<file path="src/rtl/pipe_stage_skid.sv">
// Inter-stage pipeline register with valid/ready handshake,
// optional one-entry skid buffer, branch flush and exception flush.
module pipe_stage_skid #(
  parameter int DATA_W = 128,
  parameter int PC_W = 32,
  parameter logic [PC_W-1:0] RESET_PC = PC_W'(32'h0000_3000),
  parameter logic [PC_W-1:0] EXC_PC = PC_W'(32'h0000_4180),
  parameter bit SKID = 1'b1
) (
  input  logic              clk,
  input  logic              reset,
  input  logic              in_valid,
  output logic              in_ready,
  input  logic [PC_W-1:0]   in_pc,
  input  logic [DATA_W-1:0] in_data,
  input  logic              flush,
  input  logic              req,
  output logic              out_valid,
  input  logic              out_ready,
  output logic [PC_W-1:0]   out_pc,
  output logic [DATA_W-1:0] out_data,
  output logic              skid_full
);

  logic              mv;
  logic [PC_W-1:0]   mpc;
  logic [DATA_W-1:0] mdata;
  logic              sv;
  logic [PC_W-1:0]   spc;
  logic [DATA_W-1:0] sdata;
  logic              take;
  logic              acc;

  assign take = !mv || out_ready;
  // With a skid entry, in_ready is a flop output so out_ready never reaches it.
  assign in_ready = SKID ? !sv : take;
  assign acc = in_valid && in_ready;

  assign out_valid = mv;
  assign out_pc = mpc;
  assign out_data = mdata;
  assign skid_full = sv;

  always_ff @(posedge clk or posedge reset) begin
    if (reset) begin
      mv <= 1'b0;
      mpc <= RESET_PC;
      mdata <= '0;
    end else if (req) begin
      mv <= 1'b0;
      mpc <= EXC_PC;
      mdata <= '0;
    end else if (flush) begin
      mv <= 1'b0;
      mdata <= '0;
    end else if (take) begin
      if (sv) begin
        mv <= 1'b1;
        mpc <= spc;
        mdata <= sdata;
      end else if (acc) begin
        mv <= 1'b1;
        mpc <= in_pc;
        mdata <= in_data;
      end else begin
        mv <= 1'b0;
      end
    end
  end

  generate
    if (SKID) begin : g_skid
      always_ff @(posedge clk or posedge reset) begin
        if (reset) begin
          sv <= 1'b0;
          spc <= '0;
          sdata <= '0;
        end else if (req || flush) begin
          sv <= 1'b0;
        end else if (take) begin
          sv <= sv && acc;
          if (sv && acc) begin
            spc <= in_pc;
            sdata <= in_data;
          end
        end else if (acc) begin
          sv <= 1'b1;
          spc <= in_pc;
          sdata <= in_data;
        end
      end
    end else begin : g_flat
      assign sv = 1'b0;
      assign spc = '0;
      assign sdata = '0;
    end
  endgenerate

endmodule

</file>
<file path="config.mk">
export PLATFORM = asap7
export DESIGN_NAME = pipe_stage_skid
export DESIGN_NICKNAME = d
export VERILOG_FILES = /design/src/rtl/pipe_stage_skid.sv
export SDC_FILE = /design/constraint.sdc
export NUM_CORES = 1
export LEC_CHECK = 0
export ABC_CLOCK_PERIOD_IN_PS = 1130
export BUFFER_PORTS_ARGS = -buffer_cell BUFx2_ASAP7_75t_R
export CORE_MARGIN = 1.2
export CORE_UTILIZATION = 51
export CORNER = TC
export CTS_BUF_LIST = BUFx16f_ASAP7_75t_R
export CTS_CLUSTER_SIZE = 40
export DETAILED_ROUTE_END_ITERATION = 12
export PLACE_DENSITY = 0.78
export SLEW_MARGIN = 15
export SYNTH_ARGS = -nofsm -noshare
export SYNTH_HDL_FRONTEND = slang
export SYNTH_SLANG_ARGS = --single-unit
</file>
<file path="constraint.sdc">
# times in ps, capacitances in fF
create_clock -name clk -period 1130 [get_ports clk]
set_input_delay 56.5 -clock clk [delete_from_list [all_inputs] [get_ports clk]]
set_output_delay 56.5 -clock clk [all_outputs]
set_load 1 [all_outputs]
</file>
<file path="asap7_excerpts/config.mk">
# Excerpt of asap7/config.mk
# The design's config.mk overrides what is set with ?=.
export DONT_USE_CELLS          = *x1p*_ASAP7* *xp*_ASAP7*
export DONT_USE_CELLS          += SDF* ICG*
export IO_PLACER_H             ?= M4
export IO_PLACER_V             ?= M5
export MIN_ROUTING_LAYER       ?= M2
export MIN_CLK_ROUTING_LAYER   ?= M4
export MAX_ROUTING_LAYER       ?= M7
</file>
<file path="asap7_excerpts/tech.lef">
# Excerpt of asap7/lef/asap7_tech_1x_201209.lef
LAYER M2
  TYPE ROUTING ;
  DIRECTION HORIZONTAL ;
  WIDTH 0.018 ;
  PITCH 0.045 0.036 ;
END M2
LAYER M3
  TYPE ROUTING ;
  DIRECTION VERTICAL ;
  PITCH 0.036 ;
  WIDTH 0.018 ;
END M3
LAYER M4
  TYPE ROUTING ;
  DIRECTION HORIZONTAL ;
  PITCH 0.048 ;
  WIDTH 0.024 ;
END M4
LAYER M5
  TYPE ROUTING ;
  DIRECTION VERTICAL ;
  PITCH 0.048 ;
  WIDTH 0.024 ;
END M5
LAYER M6
  TYPE ROUTING ;
  DIRECTION HORIZONTAL ;
  PITCH 0.064 ;
  WIDTH 0.032 ;
END M6
LAYER M7
  TYPE ROUTING ;
  DIRECTION VERTICAL ;
  PITCH 0.064 ;
  WIDTH 0.032 ;
  TYPE ROUTING ;
  DIRECTION VERTICAL ;
END M7
# Excerpt of asap7/lef/asap7sc7p5t_28_R_1x_220121a.lef
SITE asap7sc7p5t
  CLASS CORE ;
  SIZE 0.054 BY 0.270 ;
END asap7sc7p5t
</file>
<file path="asap7_excerpts/setRC.tcl">
# Excerpt of asap7/setRC.tcl
# Resistance in kohm and capacitance in fF, per um of wire. Final timing uses extracted values instead.
set_layer_rc -layer M2 -resistance 4.62311E-02 -capacitance 1.84542E-01
set_layer_rc -layer M3 -resistance 3.63251E-02 -capacitance 1.53955E-01
set_layer_rc -layer M4 -resistance 2.03083E-02 -capacitance 1.89434E-01
set_layer_rc -layer M5 -resistance 1.93005E-02 -capacitance 1.71593E-01
set_layer_rc -layer M6 -resistance 1.18619E-02 -capacitance 1.76146E-01
set_layer_rc -layer M7 -resistance 1.25311E-02 -capacitance 1.47030E-01
set_wire_rc -signal -resistance 3.23151E-02 -capacitance 1.73323E-01
set_wire_rc -clock -resistance 5.13971E-02 -capacitance 1.44549E-01
</file>
<file path="asap7_excerpts/cells.lib">
/* Excerpt of the cell library that the flow read, with its values unchanged. It holds, for a
   selection of cell families, the type with the most instances after synthesis of the first run. It
   also covers part of the worst setup path after synthesis of the first run. Some of that path's
   arcs have their delay table, with only the index points near the path's slews and loads. Of an
   arc's conditions, only those that set its delay on the path are kept. Further tables are
   examples, with their first few index points only. Units and nominal conditions, the same in each
   file, are given once. Everything else is left out. */
/* asap7/lib/NLDM/asap7sc7p5t_INVBUF_RVT_TT_nldm_220122.lib.gz */
library (asap7sc7p5t_INVBUF_RVT_TT_nldm_211120) {
  delay_model : table_lookup;
  capacitive_load_unit (1,ff);
  leakage_power_unit : "1pW";
  time_unit : "1ps";
  voltage_unit : "1V";
  nom_temperature : 25;
  nom_voltage : 0.7;
  operating_conditions (PVT_0P7V_25C) {
    process : 1;
    temperature : 25;
    voltage : 0.7;
  }
  lu_table_template (delay_template_7x7_x1) {
    variable_1 : input_net_transition;
    variable_2 : total_output_net_capacitance;
  }
  cell (BUFx3_ASAP7_75t_R) {
    area : 0.08748;
    pin (Y) {
      direction : output;
      function : "A";
      timing () {
        related_pin : "A";
        timing_sense : positive_unate;
        timing_type : combinational;
        cell_fall (delay_template_7x7_x1) {
          index_1 ("10, 20, 40");
          index_2 ("2.88, 5.76, 11.52");
          values ( \
            "20.5664, 24.3236, 30.9962", \
            "24.2364, 27.9728, 34.4761", \
            "30.5576, 34.4179, 41.1153" \
          );
        }
      }
    }
    pin (A) {
      direction : input;
      capacitance : 0.62959;
    }
  }
  cell (BUFx6f_ASAP7_75t_R) {
    area : 0.1458;
    pin (Y) {
      direction : output;
      function : "A";
      timing () {
        related_pin : "A";
        timing_sense : positive_unate;
        timing_type : combinational;
        cell_fall (delay_template_7x7_x1) {
          index_1 ("20, 40");
          index_2 ("5.76, 11.52");
          values ( \
            "23.4789, 27.2467", \
            "29.6023, 33.501" \
          );
        }
      }
    }
    pin (A) {
      direction : input;
      capacitance : 1.20287;
    }
  }
  cell (INVx4_ASAP7_75t_R) {
    area : 0.08748;
    pin (Y) {
      direction : output;
      function : "!A";
      timing () {
        related_pin : "A";
        timing_sense : negative_unate;
        timing_type : combinational;
        cell_rise (delay_template_7x7_x1) {
          index_1 ("10, 20");
          index_2 ("5.76, 11.52");
          values ( \
            "11.3026, 17.0486", \
            "14.9496, 20.9625" \
          );
        }
      }
    }
    pin (A) {
      direction : input;
      capacitance : 2.33645;
    }
  }
}
/* asap7/lib/NLDM/asap7sc7p5t_OA_RVT_TT_nldm_211120.lib.gz */
library (asap7sc7p5t_OA_RVT_TT_nldm_211120) {
  lu_table_template (delay_template_7x7_x1) {
    variable_1 : input_net_transition;
    variable_2 : total_output_net_capacitance;
  }
  cell (OA21x2_ASAP7_75t_R) {
    area : 0.10206;
    leakage_power () {
      value : 177.822;
    }
    pin (Y) {
      direction : output;
      function : "(A1 * B) + (A2 * B)";
    }
    pin (A1) {
      direction : input;
      capacitance : 0.554684;
    }
    pin (A2) {
      direction : input;
      capacitance : 0.584891;
    }
    pin (B) {
      direction : input;
      capacitance : 0.572654;
    }
  }
  cell (OAI22x1_ASAP7_75t_R) {
    area : 0.1458;
    pin (Y) {
      direction : output;
      function : "(!A1 * !A2) + (!B1 * !B2)";
      timing () {
        related_pin : "B1";
        timing_sense : negative_unate;
        timing_type : combinational;
        when : "(A1 * A2 * !B2)";
        cell_rise (delay_template_7x7_x1) {
          index_1 ("20, 40");
          index_2 ("0.72, 1.44, 2.88");
          values ( \
            "16.0716, 18.9829, 24.6691", \
            "20.0724, 23.5159, 29.8229" \
          );
        }
      }
      timing () {
        related_pin : "B2";
        timing_sense : negative_unate;
        timing_type : combinational;
        when : "(A1 * !A2 * !B1)";
        cell_fall (delay_template_7x7_x1) {
          index_1 ("20, 40");
          index_2 ("0.72, 1.44, 2.88");
          values ( \
            "12.4964, 14.8902, 19.199", \
            "15.4825, 18.2602, 23.2633" \
          );
        }
      }
    }
    pin (A1) {
      direction : input;
      capacitance : 1.07027;
    }
    pin (A2) {
      direction : input;
      capacitance : 1.2082;
    }
    pin (B1) {
      direction : input;
      capacitance : 0.978748;
    }
    pin (B2) {
      direction : input;
      capacitance : 1.12179;
    }
  }
}
/* asap7/lib/NLDM/asap7sc7p5t_SEQ_RVT_TT_nldm_220123.lib */
library (asap7sc7p5t_SEQ_RVT_TT_nldm_220123) {
  lu_table_template (delay_template_7x7) {
    variable_1 : input_net_transition;
    variable_2 : total_output_net_capacitance;
  }
  power_lut_template (passive_power_template_7x1) {
    variable_1 : input_transition_time;
  }
  cell (DFFASRHQNx1_ASAP7_75t_R) {
    area : 0.37908;
    leakage_power () {
      value : 288.555;
    }
    pin (QN) {
      direction : output;
      function : "IQN";
      timing () {
        related_pin : "CLK";
        timing_sense : non_unate;
        timing_type : rising_edge;
        cell_fall (delay_template_7x7) {
          index_1 ("5, 10");
          index_2 ("1.44, 2.88, 5.76");
          values ( \
            "58.133, 67.2161, 80.6453", \
            "59.8579, 68.9454, 82.3745" \
          );
        }
      }
    }
    pin (CLK) {
      direction : input;
      capacitance : 0.462899;
      internal_power () {
        when : "(!D * !RESETN * !SETN * !QN)";
        rise_power (passive_power_template_7x1) {
          index_1 ("5, 10, 20");
          values ( \
            "0.267014, 0.264108, 0.259228" \
          );
        }
      }
    }
    pin (D) {
      direction : input;
      capacitance : 0.561679;
    }
    pin (RESETN) {
      direction : input;
      capacitance : 0.73979;
    }
    pin (SETN) {
      direction : input;
      capacitance : 1.07945;
    }
    ff (IQN,IQNN) {
      clear : "!SETN";
      clocked_on : "CLK";
      next_state : "!D";
      preset : "!RESETN";
    }
  }
}
/* asap7/lib/NLDM/asap7sc7p5t_SIMPLE_RVT_TT_nldm_211120.lib.gz */
library (asap7sc7p5t_SIMPLE_RVT_TT_nldm_211120) {
  lu_table_template (delay_template_7x7_x1) {
    variable_1 : input_net_transition;
    variable_2 : total_output_net_capacitance;
  }
  cell (NAND2x1_ASAP7_75t_R) {
    area : 0.08748;
    leakage_power () {
      value : 91.2355;
    }
    pin (Y) {
      direction : output;
      function : "(!A) + (!B)";
    }
    pin (A) {
      direction : input;
      capacitance : 0.990183;
    }
    pin (B) {
      direction : input;
      capacitance : 0.990331;
    }
  }
  cell (OR3x1_ASAP7_75t_R) {
    area : 0.08748;
    pin (Y) {
      direction : output;
      function : "(A) + (B) + (C)";
      timing () {
        related_pin : "C";
        timing_sense : positive_unate;
        timing_type : combinational;
        cell_fall (delay_template_7x7_x1) {
          index_1 ("20, 40, 80");
          index_2 ("0.72, 1.44");
          values ( \
            "31.1625, 34.7543", \
            "34.8504, 38.4776", \
            "40.131, 43.9123" \
          );
        }
      }
    }
    pin (A) {
      direction : input;
      capacitance : 0.591509;
    }
    pin (B) {
      direction : input;
      capacitance : 0.553062;
    }
    pin (C) {
      direction : input;
      capacitance : 0.553348;
    }
  }
}
</file>
After elaboration in Yosys (flattened, before gate mapping)
Cells that the tools add are included.
Widths: inputs -> output; s select.
Operators by class
  bitwise gates (word level): 1
  reduce and logical (&&, ||, !) cells: 15
  mux-type cells: 22
  eq/ne operators: 2
Operators with widths (count)
  $mux 128: 7
  $mux 32: 7
  $reduce_bool 3->1: 3
  $mux 1: 8
  $reduce_and 3->1: 2
  $ne 2x1->1 const B: 2
  $reduce_bool 2->1: 2
  $reduce_bool 4->1: 1
  $logic_and 1x1->1: 2
  $logic_not 1->1: 2
  $logic_or 1x1->1: 2
  $reduce_and 2->1: 1
  $not 1->1: 1
Word-level totals
  word-level logic and storage cells: 46
  output and inout port bits: 163
  input bits: 166
  register bits after elaboration: 322

Longest topological paths before layout
Gate-level depths: netlist of the first run.
  depth after elaboration: 7
  depth in mapped cells: 8
  gate-level depth less buffers: 4

Least setup slack after synthesis of the first run
OpenSTA, ideal clock, no wires.
  kind: register to register
  start point: register sv (netlist: skid_full)
  end point: register mdata[10] (netlist: out_data[10])
  slack: 856.0 ps
  buffers on the path: 4
  library setup time: 28.6 ps
  data required time: 1101.4 ps
  data arrival time: 245.4 ps
  stages on the path, launching flop included: 9
  period minus slack after synthesis: 274.0 ps
  path through: DFFASRHQNx1 > BUFx6f > INVx4 > OAI22x1 > OR3x1 > BUFx3 > BUFx4f > BUFx3 > OAI22x1
Between the ends
  cells in the longest elaborated chain, start to end: 4
  elaborated cells on any way between the ends: 8
  those cells by class: mux (4); reduce/logical (4)
RTL lines
  from (decl): RTL line 28  | logic sv;
  from (signal assigned): RTL line 81  | sv <= sv && acc;
  $mux 128 / $logic_not 1->1 (equally long branches): RTL line 57, 36
  $mux 128 / $logic_and 1x1->1 (equally long branches): RTL line 56, 37
  $mux 128 / $reduce_bool 4->1 (equally long branches)
  $mux 128 / $reduce_and 2->1 (equally long branches)
  to (signal assigned): RTL line 60  | mdata <= sdata;
  to (signal assigned): RTL line 64  | mdata <= in_data;
  to (decl): RTL line 27  | logic [DATA_W-1:0] mdata;
Parallel ways exist; a longest one is shown, timed or not. The select of a mux whose other input is x is not followed.
A chain may end at the register's enable or synchronous reset.

Final worst setup path of the first run
  start point: register sv (netlist: skid_full)
  end point: register sdata[7]
Between the ends
  cells in the longest elaborated chain, start to end: 5
  elaborated cells on any way between the ends: 6
  those cells by class: eq/ne (1); reduce/logical (5)
RTL lines
  $logic_not 1->1: RTL line 36  | assign in_ready = SKID ? !sv : take;
  $logic_and 1x1->1: RTL line 37  | assign acc = in_valid && in_ready;
  $logic_and 1x1->1: RTL line 82  | if (sv && acc) begin
  $ne 2x1->1 (no source line)
  $reduce_and 3->1 (no source line) (*)
  to (signal assigned): RTL line 84  | sdata <= in_data;
  to (signal assigned): RTL line 89  | sdata <= in_data;
  to (decl): RTL line 30  | logic [DATA_W-1:0] sdata;
Every way passes the cells marked *; elsewhere a longest branch is shown, timed or not.

The excerpt's cells in the synthesized netlist of the first run
Cells by type
  DFFASRHQNx1: count 322, area of all instances 122.064 um^2
  NAND2x1: count 321, area of all instances 28.081 um^2
  OA21x2: count 320, area of all instances 32.659 um^2
  OAI22x1: count 157, area of all instances 22.891 um^2
  BUFx3: count 17, area of all instances 1.487 um^2
  BUFx6f: count 14, area of all instances 2.041 um^2
  OR3x1: count 3, area of all instances 0.262 um^2
  INVx4: count 1, area of all instances 0.087 um^2
  other types (10): count 250, area of all instances 19.056 um^2
  total: count 1405, area of all instances 228.629 um^2

Slew, load and delay along the worst setup path after synthesis of the first run
OpenSTA, ideal clock, no wires.
Launch
  kind: register to register
  clock arrival at the launching flip-flop: 0.0 ps
Arcs
  DFFASRHQNx1: arc CLK -> QN, transitions rise -> fall, input slew 0.0 ps, fanout 2, load 2.20 fF, arc delay 61.2 ps, output arrival 61.2 ps
  BUFx6f: arc A -> Y, transitions fall -> fall, input slew 33.3 ps, fanout 10, load 7.56 fF, arc delay 28.7 ps, output arrival 90.0 ps
  INVx4: arc A -> Y, transitions fall -> rise, input slew 14.0 ps, fanout 10, load 7.88 fF, arc delay 14.9 ps, output arrival 104.9 ps
  OAI22x1: arc B2 -> Y, transitions rise -> fall, input slew 20.4 ps, fanout 2, load 1.10 fF, arc delay 13.8 ps, output arrival 118.7 ps
  OR3x1: arc C -> Y, transitions fall -> fall, input slew 21.4 ps, fanout 1, load 0.63 fF, arc delay 31.0 ps, output arrival 149.7 ps
  BUFx3: arc A -> Y, transitions fall -> fall, input slew 11.4 ps, fanout 7, load 4.21 fF, arc delay 22.8 ps, output arrival 172.5 ps
  BUFx4f: arc A -> Y, transitions fall -> fall, input slew 14.2 ps, fanout 10, load 7.04 fF, arc delay 25.0 ps, output arrival 197.5 ps
  BUFx3: arc A -> Y, transitions fall -> fall, input slew 16.5 ps, fanout 10, load 9.79 fF, arc delay 31.3 ps, output arrival 228.7 ps
  OAI22x1: arc B1 -> Y, transitions fall -> rise, input slew 26.3 ps, fanout 1, load 0.56 fF, arc delay 16.6 ps, output arrival 245.4 ps
End of the path
  data arrival time: 245.4 ps
  data required time: 1101.4 ps
  slack: 856.0 ps

==> out/metrics.csv, run 1 <==
metric,value,unit
outcome,"complete, but fails checks",
failing checks,max-slew violations,
total number of vias,15300,
worst flop-to-flop path startpoint,skid_full$_DFFE_PP0P_,
"Max FO, Critical Path",60,
Synth area leader,DFFASRHQNx1,
share of cells above drive strength 1,0.354,
largest net degree at the start of global routing,164,
"antenna viol nets, final",0,
hold wc startpoint,in_data[112],
drt drc,0,
initial DRC count,413,
post-DP HPWL,3.19,mm
critical path class,reg2reg,
worst endpoint data arrival time,668,ps
M2 usage,0.238,
Final setup viols,0,
sequential fraction of the synthesis area,0.534,
Max IR drop VDD,1.53,mV
Starting Density,0.521,
CTS Hold Bufs,0,
Internal,0.495,mW
Root Driver,BUFx16f,
Post-Place Cell Area,259,sq um
Die W,23.6,um
clock skew,8.58,ps
area fraction of the dominant cell type after synthesis,0.534,
part of the power in registers,0.464,
Post-CTS Setup Bufs,0,
max-cap violations,0,
Logic pwr share,0.186,
period utilisation layout,0.546,
Seq cells post-synth,322,
RSZ-0062 raised after global routing,no,
leakage,190,nW
Worst Tran Pin Value,392,ps
Worst Setup End Kind,flop,
vias in the first global route,13800,
TritonCTS buffer count,19,
Critical path origin,skid_full$_DFFE_PP0P_,
Std-Cell Core Area,439,sq um
Clk network pwr share,0.350,
clock tree buffer depth,3,
Post-CTS Resized,0,
"Avg Cell Area, Syn",0.163,sq um
Total Routing Usage GR,0.0993,
Setup TNS Final,0,ps
Slew Limit Headroom,-0.225,
Slew Limit Fails,115,
Setup crit start kind,flop,
synthesis warning total,1,
first-pass GRT wire length,7.44,mm
Synth Cell Area,229,sq um
die footprint,556,sq um
Util after Layout,0.613,
Sw Ratio,0.299,
GRT overflow,0,
Cell variety after synth,18,
area delta synth->final,17.8,%
CTS tree,built,
DR pass1 iterations,4,
endpoints failing hold,0,
"Req. time, crit path",1180,ps
Final Instance Area,269,sq um
grt M3 use,0.193,
GR peak layer,M2,
drt via density,7.08,
CTS Sinks,322,
M4 Use GR,0.0316,
GP Congestion,0.543,
PD cells,2620,nW/um^2
Area contributors post-synth,"DFFASRHQNx1 (53%), OA21x2 (14%), NAND2x1 (12%)",
number of diodes,0,
Tmin final,617,ps
PortBufs,328,
io pins,329,
latest clock arrival within the worst-skew pair,74,ps
Mapped Cells,1405,
"CTS clk-pin slew, worst paths",19,ps
final WL,4.72,mm
Wirelength per Cell,2.19,um
net count reported at finish,2154,
Net Switching,0.211,mW
Hold Path Class,in2reg,
Max Fclk,1620,MHz
htree depth,1,
Core Rows,77,
die height,23.6,um
==> worst max-delay path: stages, from the launching register on <==
cell	delay [ps]
DFFASRHQNx1	145
INVx4	41
OR3x1	95
BUFx6f	57
BUFx24	59
BUFx3	75
NAND2x1	29
OA21x2	26
==> worst paths after layout <==
check	depth (start not counted)	slack (ps)	end
min	2	5	sdata[112]$_DFFE_PP0P_
max	7	513	sdata[7]$_DFFE_PP0P_
max reg2reg	7	513	sdata[7]$_DFFE_PP0P_
min in group asynchronous	3	14	out_data[55]$_DFFE_PP0P_
min reg2reg	1	56	out_data[126]$_DFFE_PP0P_
max in group asynchronous	5	875	out_pc[13]$_DFFE_PP1P_
==> metrics by stage <==
step / instances / total power [mW] / hold slack, ps / worst slack (ps)
floorplan: 1726 / 0.436 / 54.8 / 460
global placement: 2112 / 0.460 / 56.6 / 579
detailed placement: 2112 / 0.462 / 56.5 / 570
CTS: 2146 / 0.707 / 1.28 / 562
global route: 2155 / 0.727 / 1.90 / 501
finish: 2155 / 0.707 / 5.45 / 513
==> power by group through the flow <==
| stage | clock network [mW] | logic [mW] | registers [mW] |
|---|---|---|---|
| 4_1_cts | 0.250 | 0.129 | 0.328 |
| 6_report | 0.247 | 0.131 | 0.328 |
| 3_5_place_dp | 0 | 0.128 | 0.334 |
| 5_1_grt | 0.259 | 0.138 | 0.330 |
| 3_3_place_gp | 0 | 0.127 | 0.334 |
| 2_1_floorplan | 0 | 0.103 | 0.333 |
==> cell usage after synthesis, drive strengths merged <==
| library cell | number |
|---|---|
| AO21 | 1 |
| AOI21 | 1 |
| BUF | 107 |
| DFFASRHQN | 322 |
| INV | 165 |
| NAND2 | 321 |
| OA21 | 320 |
| OA22 | 4 |
| OAI21 | 1 |
| OAI22 | 157 |
| OR3 | 3 |
| OR4 | 2 |
| TIEHI | 1 |
==> flip-flops by register name, indices dropped and copies added, names as in the netlist <==
name,count
spc,32
out_pc,32
sdata,128
out_valid,1
skid_full,1
out_data,128
==> final cells by class <==
type,count,area (sq um)
Inverter,165,7.36
Tie cell,322,14.1
Timing Repair Buffer,348,28.9
Sequential cell,322,122
Clock inverter,15,1.27
Tap cell,154,4.49
Multi-Input combinational cell,810,85.0
Fill cell,2112,170
Clock buffer,19,6.09
==> placed cells by master (no fill, tap or decap), types with 2 or more instances in the layout <==
cell type / Yosys / final
BUFx16f: 0 / 21
NAND2x1: 321 / 321
BUFx2: 44 / 329
BUFx3: 17 / 3
OAI22x1: 157 / 157
BUFx24: 0 / 6
INVx3: 0 / 6
BUFx10: 0 / 3
OR3x1: 3 / 3
DFFASRHQNx1: 322 / 322
INVx4: 1 / 3
TIEHIx1: 1 / 322
OA21x2: 320 / 320
OA22x2: 4 / 4
INVx1: 164 / 164
INVx2: 0 / 3
OR4x1: 2 / 2
INVx8: 0 / 2
BUFx6f: 14 / 5
==> routing by layer <==
layer | up-vias | routed length (um)
M2 | 8595 | 1660
M7 | - | 0
M3 | 1000 | 2280
M1 | 5449 | -
M5 | 0 | 230
M6 | 0 | 0
M4 | 217 | 554
==> cells by family (layout without fill, tap and decap cells) <==
| group | after synthesis | after routing | share of synthesized area |
|---|---|---|---|
| compound gates | 484 | 484 | 0.247 |
| simple gates | 326 | 326 | 0.125 |
| flops | 322 | 322 | 0.534 |
| buf+inv | 272 | 547 | 0.0941 |
| other cells | 1 | 322 | 0.000191 |
Power figures use the tool's default switching activity.
==> run 2: changes to the inputs <==
- ABC_AREA: not set -> 1
- ABC_CLOCK_PERIOD_IN_PS: 1130 -> 620
- CORE_UTILIZATION: 51 -> 58
- PLACE_DENSITY: 0.78 -> 0.83
- clock period: 1130 -> 620 ps (I/O delays scaled with it)
==> out/metrics.csv, run 2 <==
metric,value,unit
worst endpoint data arrival time,487,ps
Core Rows,78,
net count reported at finish,3010,
Final Instance Area,329,sq um
Slew Limit Headroom,0.104,
"Req. time, crit path",668,ps
drt via density,6.62,
Tmin final,438,ps
Mapped Cells,1948,
Die W,23.6,um
largest family of logic cells by synthesized area,compound AO/OA/AOI/OAI gates,
Seq cells post-synth,322,
endpoints failing hold,0,
Area contributors post-synth,"DFFASRHQNx1 (47%), OAI21x1 (22%), NAND2x1 (12%)",
most frequent cells in the layout,"BUFx2 (651), INVx1 (487), OAI21x1 (482)",
outcome,completed,
drt drc,0,
Synth Cell Area,261,sq um
sequential fraction of the synthesis area,0.467,
Post-CTS Setup Bufs,0,
vias in the first global route,18600,
Max Fclk,2280,MHz
clock skew,7.28,ps
post-DP HPWL,3.75,mm
Std-Cell Core Area,446,sq um
Max IR drop VDD,3.04,mV
top_reg_cell synth,DFFASRHQNx1,
Total Routing Usage GR,0.130,
FF-to-FF setup slack,182,ps
largest net degree at the start of global routing,142,
share of cells above drive strength 1,0.296,
CTS tree,built,
Synth top cells by count,"INVx1 (485), OAI21x1 (482), NAND2x1 (358)",
final WL,6.12,mm
area fraction of the dominant cell type after synthesis,0.467,
Worst Tran Pin Value,287,ps
area delta synth->final,25.8,%
PortBufs,328,
Setup TNS Final,0,ps
Setup crit start kind,flop,
Wirelength per Cell,2.03,um
Adder-Cell Fraction of Synth Area,0,
io pins,329,
initial DRC count,370,
Starting Density,0.586,
compound-cell area share of the yosys netlist,0.266,
Worst Setup End Kind,flop,
Slew Limit Fails,0,
Cell variety after synth,19,
total number of vias,20000,
"Avg Cell Area, Syn",0.134,sq um
"leading cell type in the layout, fill and taps excluded",BUFx2,
clock tree buffer depth,3,
GP Congestion,0.549,
Simple-Gate Fraction of Synth Area,0.143,
PD cells,3860,nW/um^2
RSZ-0062 raised after global routing,no,
GRT overflow,0,
post-synthesis xor/xnor area fraction,0,
leakage,229,nW
Synth area leader,DFFASRHQNx1,
critical path class,reg2reg,
Hold Path Class,in2async,
htree depth,1,
latest clock arrival within the worst-skew pair,74,ps
"Max FO, Critical Path",56,
Post-Place Cell Area,296,sq um
CTS Sinks,322,
period utilisation layout,0.707,
die height,23.6,um
max-cap violations,0,
synthesis warning total,1,
Root Driver,BUFx16f,
Final setup viols,0,
first-pass GRT wire length,9.68,mm
DR pass1 iterations,4,
ys async rst share,1.00,
number of diodes,0,
"CTS clk-pin slew, worst paths",17,ps
TritonCTS buffer count,19,
die footprint,558,sq um
Power Total,1.27,mW
hold slack,7.19,ps
"antenna viol nets, final",0,
most common cell in the netlist,INVx1,
-- run 2: cell count changes in the layout (fill, tap and decap cells not counted), sizes merged --
cell     delta
NAND3      +29
OAI21     +481
NAND2      +38
OR3         -3
NOR2       +11
CKINVDC     +1
AOI21       +2
BUF       +331
OAI22     -157
INV       +320
OR4         -2
OA22        -4
OA21      -193
OR2         +1
-- run 2: path summary, 6_finish.rpt --
check	cells past startpoint	end	from
max	7	out_data[2]$_DFFE_PP0P_	skid_full$_DFFE_PP0P_
min	3	spc[11]$_DFFE_PP0P_	reset
max reg2reg	7	out_data[2]$_DFFE_PP0P_	skid_full$_DFFE_PP0P_
min reg2reg	3	sdata[65]$_DFFE_PP0P_	sdata[65]$_DFFE_PP0P_
max in group asynchronous	4	out_data[14]$_DFFE_PP0P_	reset
min in group clk	5	spc[23]$_DFFE_PP0P_	in_pc[23]
-- run 2: timing repair --
item / in CTS / in global routing
hold buffers: 323 / 0
gates resized for setup: 0 / 0
endpoints found under the hold margin: 343 / 0
-- run 2: cell families (layout without fill, tap and decap cells) --
| family | Yosys count | count (layout) |
|---|---|---|
| buffers and inverters | 612 | 1199 |
| AO/OA/AOI/OAI | 613 | 613 |
| AND/OR/NAND/NOR | 400 | 400 |
| other | 1 | 322 |
| flip-flops | 322 | 322 |
-- run 2: cell type report --
| class | count | area [sq um] |
|---|---|---|
| Tap cell | 156 | 4.55 |
| Sequential cell | 322 | 122 |
| Fill cell | 1929 | 117 |
| Multi-Input combinational cell | 1013 | 107 |
| Clock buffer | 19 | 6.09 |
| Timing Repair Buffer | 679 | 52.4 |
| Tie cell | 322 | 14.1 |
| Inverter | 487 | 21.5 |
| Clock inverter | 14 | 1.09 |
-- run 2: critical path: stages, from the launching register on --
cell         delay [ps]
DFFASRHQNx1          66
BUFx6f               49
INVx4                32
NOR2x2               18
NOR2x1               17
NAND2x1              61
BUFx10               68
OAI21x1              35
-- run 2: per-layer routing --
metal	part of all wire	track usage	wire length, um
M4	0.14	0.0303	842
M5	0.036	0.0284	219
M7	0	0	0
M6	0	0	0
M3	0.51	0.274	3110
M2	0.32	0.305	1950
-- run 2: power breakdown --
group	internal, mW	switching (mW)
Sequential	0.478	0.0315
Clock	0.219	0.222
Combinational	0.126	0.191
-- run 2: per-stage QoR --
step,instances,setup slack (ps),utilization
2_1_floorplan,2269,178,-
3_3_place_gp,2652,228,0.665
3_5_place_dp,2652,218,0.665
4_1_cts,3008,211,0.733
5_1_grt,3012,173,0.737
6_report,3012,182,0.737
==> run 3: changes to the inputs <==
- ABC_CLOCK_PERIOD_IN_PS: 620 -> 350
- CORE_UTILIZATION: 58 -> 52
- PLACE_DENSITY: 0.83 -> 0.78
- clock period: 620 -> 350 ps (I/O delays scaled with it)
==> out/metrics.csv, run 3 (same netlist as run 2, synthesis figures left out) <==
metric,value,unit
DR pass1 iterations,4,
Internal,1.48,mW
layout filler cell count,2289,
period utilisation layout,1.00,
Sw Ratio,0.349,
wl on M2,2.01,mm
"leading cell type in the layout, fill and taps excluded",BUFx2,
GRT overflow,0,
clock tree buffer depth,3,
final WL,6.18,mm
critical path's top delay family,flip-flops,
leakage,240,nW
"CTS clk-pin slew, worst paths",20,ps
worst endpoint data arrival time,413,ps
clock skew,7.22,ps
Clk network pwr share,0.344,
largest net degree at the start of global routing,181,
net count reported at finish,3174,
Starting Density,0.528,
Std-Cell Core Area,495,sq um
"antenna viol nets, final",0,
Max Fclk,2860,MHz
CTS tree,built,
worst r2r dst,out_data[44]$_DFFE_PP0P_,
drt via density,6.46,
io pins,329,
dpl ws,23.4,ps
number of diodes,0,
Logic pwr share,0.260,
drt drc,0,
Util after Layout,0.689,
failing checks,negative setup slack,
endpoints failing hold,0,
share of cells above drive strength 1,0.334,
Tmin final,350,ps
most frequent cells in the layout,"BUFx2 (808), INVx1 (487), OAI21x1 (482)",
RSZ-0062 raised after global routing,no,
Register Area,122,sq um
CTS Hold Bufs,480,
Post-CTS Resized,0,
Total Routing Usage GR,0.120,
TritonCTS buffer count,19,
Slew Limit Headroom,0.0192,
initial DRC count,354,
total number of vias,20600,
PortBufs,328,
Post-CTS Setup Bufs,0,
Worst Setup End Kind,flop,
WL M3,3.16,mm
critical path's slowest cell,DFFASRHQNx1,
Slew Limit Fails,0,
critical path class,reg2reg,
latest clock arrival within the worst-skew pair,73,ps
Net Switching,0.795,mW
part of the power in registers,0.396,
area of the multi-input gates,107,sq um
GP Congestion,0.560,
Wirelength per Cell,1.94,um
crit path to,out_data[44]$_DFFE_PP0P_,
worst flop-to-flop path startpoint,skid_full$_DFFE_PP0P_,
die footprint,616,sq um
PD cells,6680,nW/um^2
post-route setup slack,-0.190,ps
vias in the first global route,19800,
first-pass GRT wire length,9.90,mm
Critical path origin,skid_full$_DFFE_PP0P_,
cell count along the critical path,4,
max-cap violations,0,
Crit path largest cell delay,93,ps
outcome,"complete, but fails checks",
CP bufs+invs,1,
M4 wire length,809,um
Hold Path Class,in2async,
"Max FO, Critical Path",180,
Setup crit start kind,flop,
Core Rows,82,
FF-to-FF path depth,4,
"Req. time, crit path",413,ps
CTS Sinks,322,
hold slack,0.849,ps
htree depth,1,
Worst Tran Pin Value,314,ps
die height,24.8,um
Die W,24.8,um
post-DP HPWL,3.90,mm
"critical path, cell by cell",BUFx24 -> NAND2x1 -> OA21x2 -> OAI21x1,
Root Driver,BUFx16f,
FF-to-FF setup slack,-0.2,ps
area delta synth->final,30.5,%
Final setup viols,2,
Max IR drop VDD,3.77,mV
-- run 3: power by group through the flow --
stage          combinational (mW)  clock, mW  sequential (mW)
6_report                    0.591      0.784            0.903
5_1_grt                     0.625      0.822            0.907
4_1_cts                     0.588      0.791            0.904
3_5_place_dp                0.497          0            0.921
3_3_place_gp                0.488          0            0.918
2_1_floorplan               0.389          0            0.914
-- run 3: worst min path at each step --
stage | end | slack, ps | depth (start not counted)
detailed placement | sdata[56]$_DFFE_PP0P_ | 42 | 3
global route | out_pc[26]$_DFFE_PP0P_ | 2 | 4
floorplan | sdata[0]$_DFFE_PP0P_ | 22 | 2
finish | out_pc[26]$_DFFE_PP0P_ | 0.8 | 4
CTS | out_data[108]$_DFFE_PP0P_ | 0.08 | 5
global placement | spc[6]$_DFFE_PP0P_ | 41 | 3
-- run 3: worst min-delay path, delay by kind of cell --
| kind | cells | cell delay (ps) |
|---|---|---|
| buf+inv | 4 | 92 |
-- run 3: routing by layer --
layer,global-route usage,up-vias,part of all wire
M7,0,-,0
M6,0,0,0
M5,0.0234,2,0.033
M4,0.0316,206,0.13
M3,0.258,1485,0.51
M2,0.273,11200,0.32
M1,-,7681,-
-- run 3: stage by stage --
step           instances  cell area [sq um]  power, mW  setup TNS (ps)
2_1_floorplan       2269                275       1.30               0
3_3_place_gp        2671                299       1.41               0
3_5_place_dp        2671                299       1.42               0
4_1_cts             3184                341       2.28               0
5_1_grt             3184                341       2.35               0
6_report            3184                341       2.28          -0.368
-- run 3: cell type report --
| cell class | instances | share of cell area |
|---|---|---|
| Tie cell | 322 | 0.0413 |
| Sequential cell | 322 | 0.358 |
| Clock inverter | 14 | 0.00338 |
| Timing Repair Buffer | 843 | 0.189 |
| Inverter | 487 | 0.0630 |
| Tap cell | 164 | 0.0140 |
| Multi-Input combinational cell | 1013 | 0.314 |
| Clock buffer | 19 | 0.0179 |
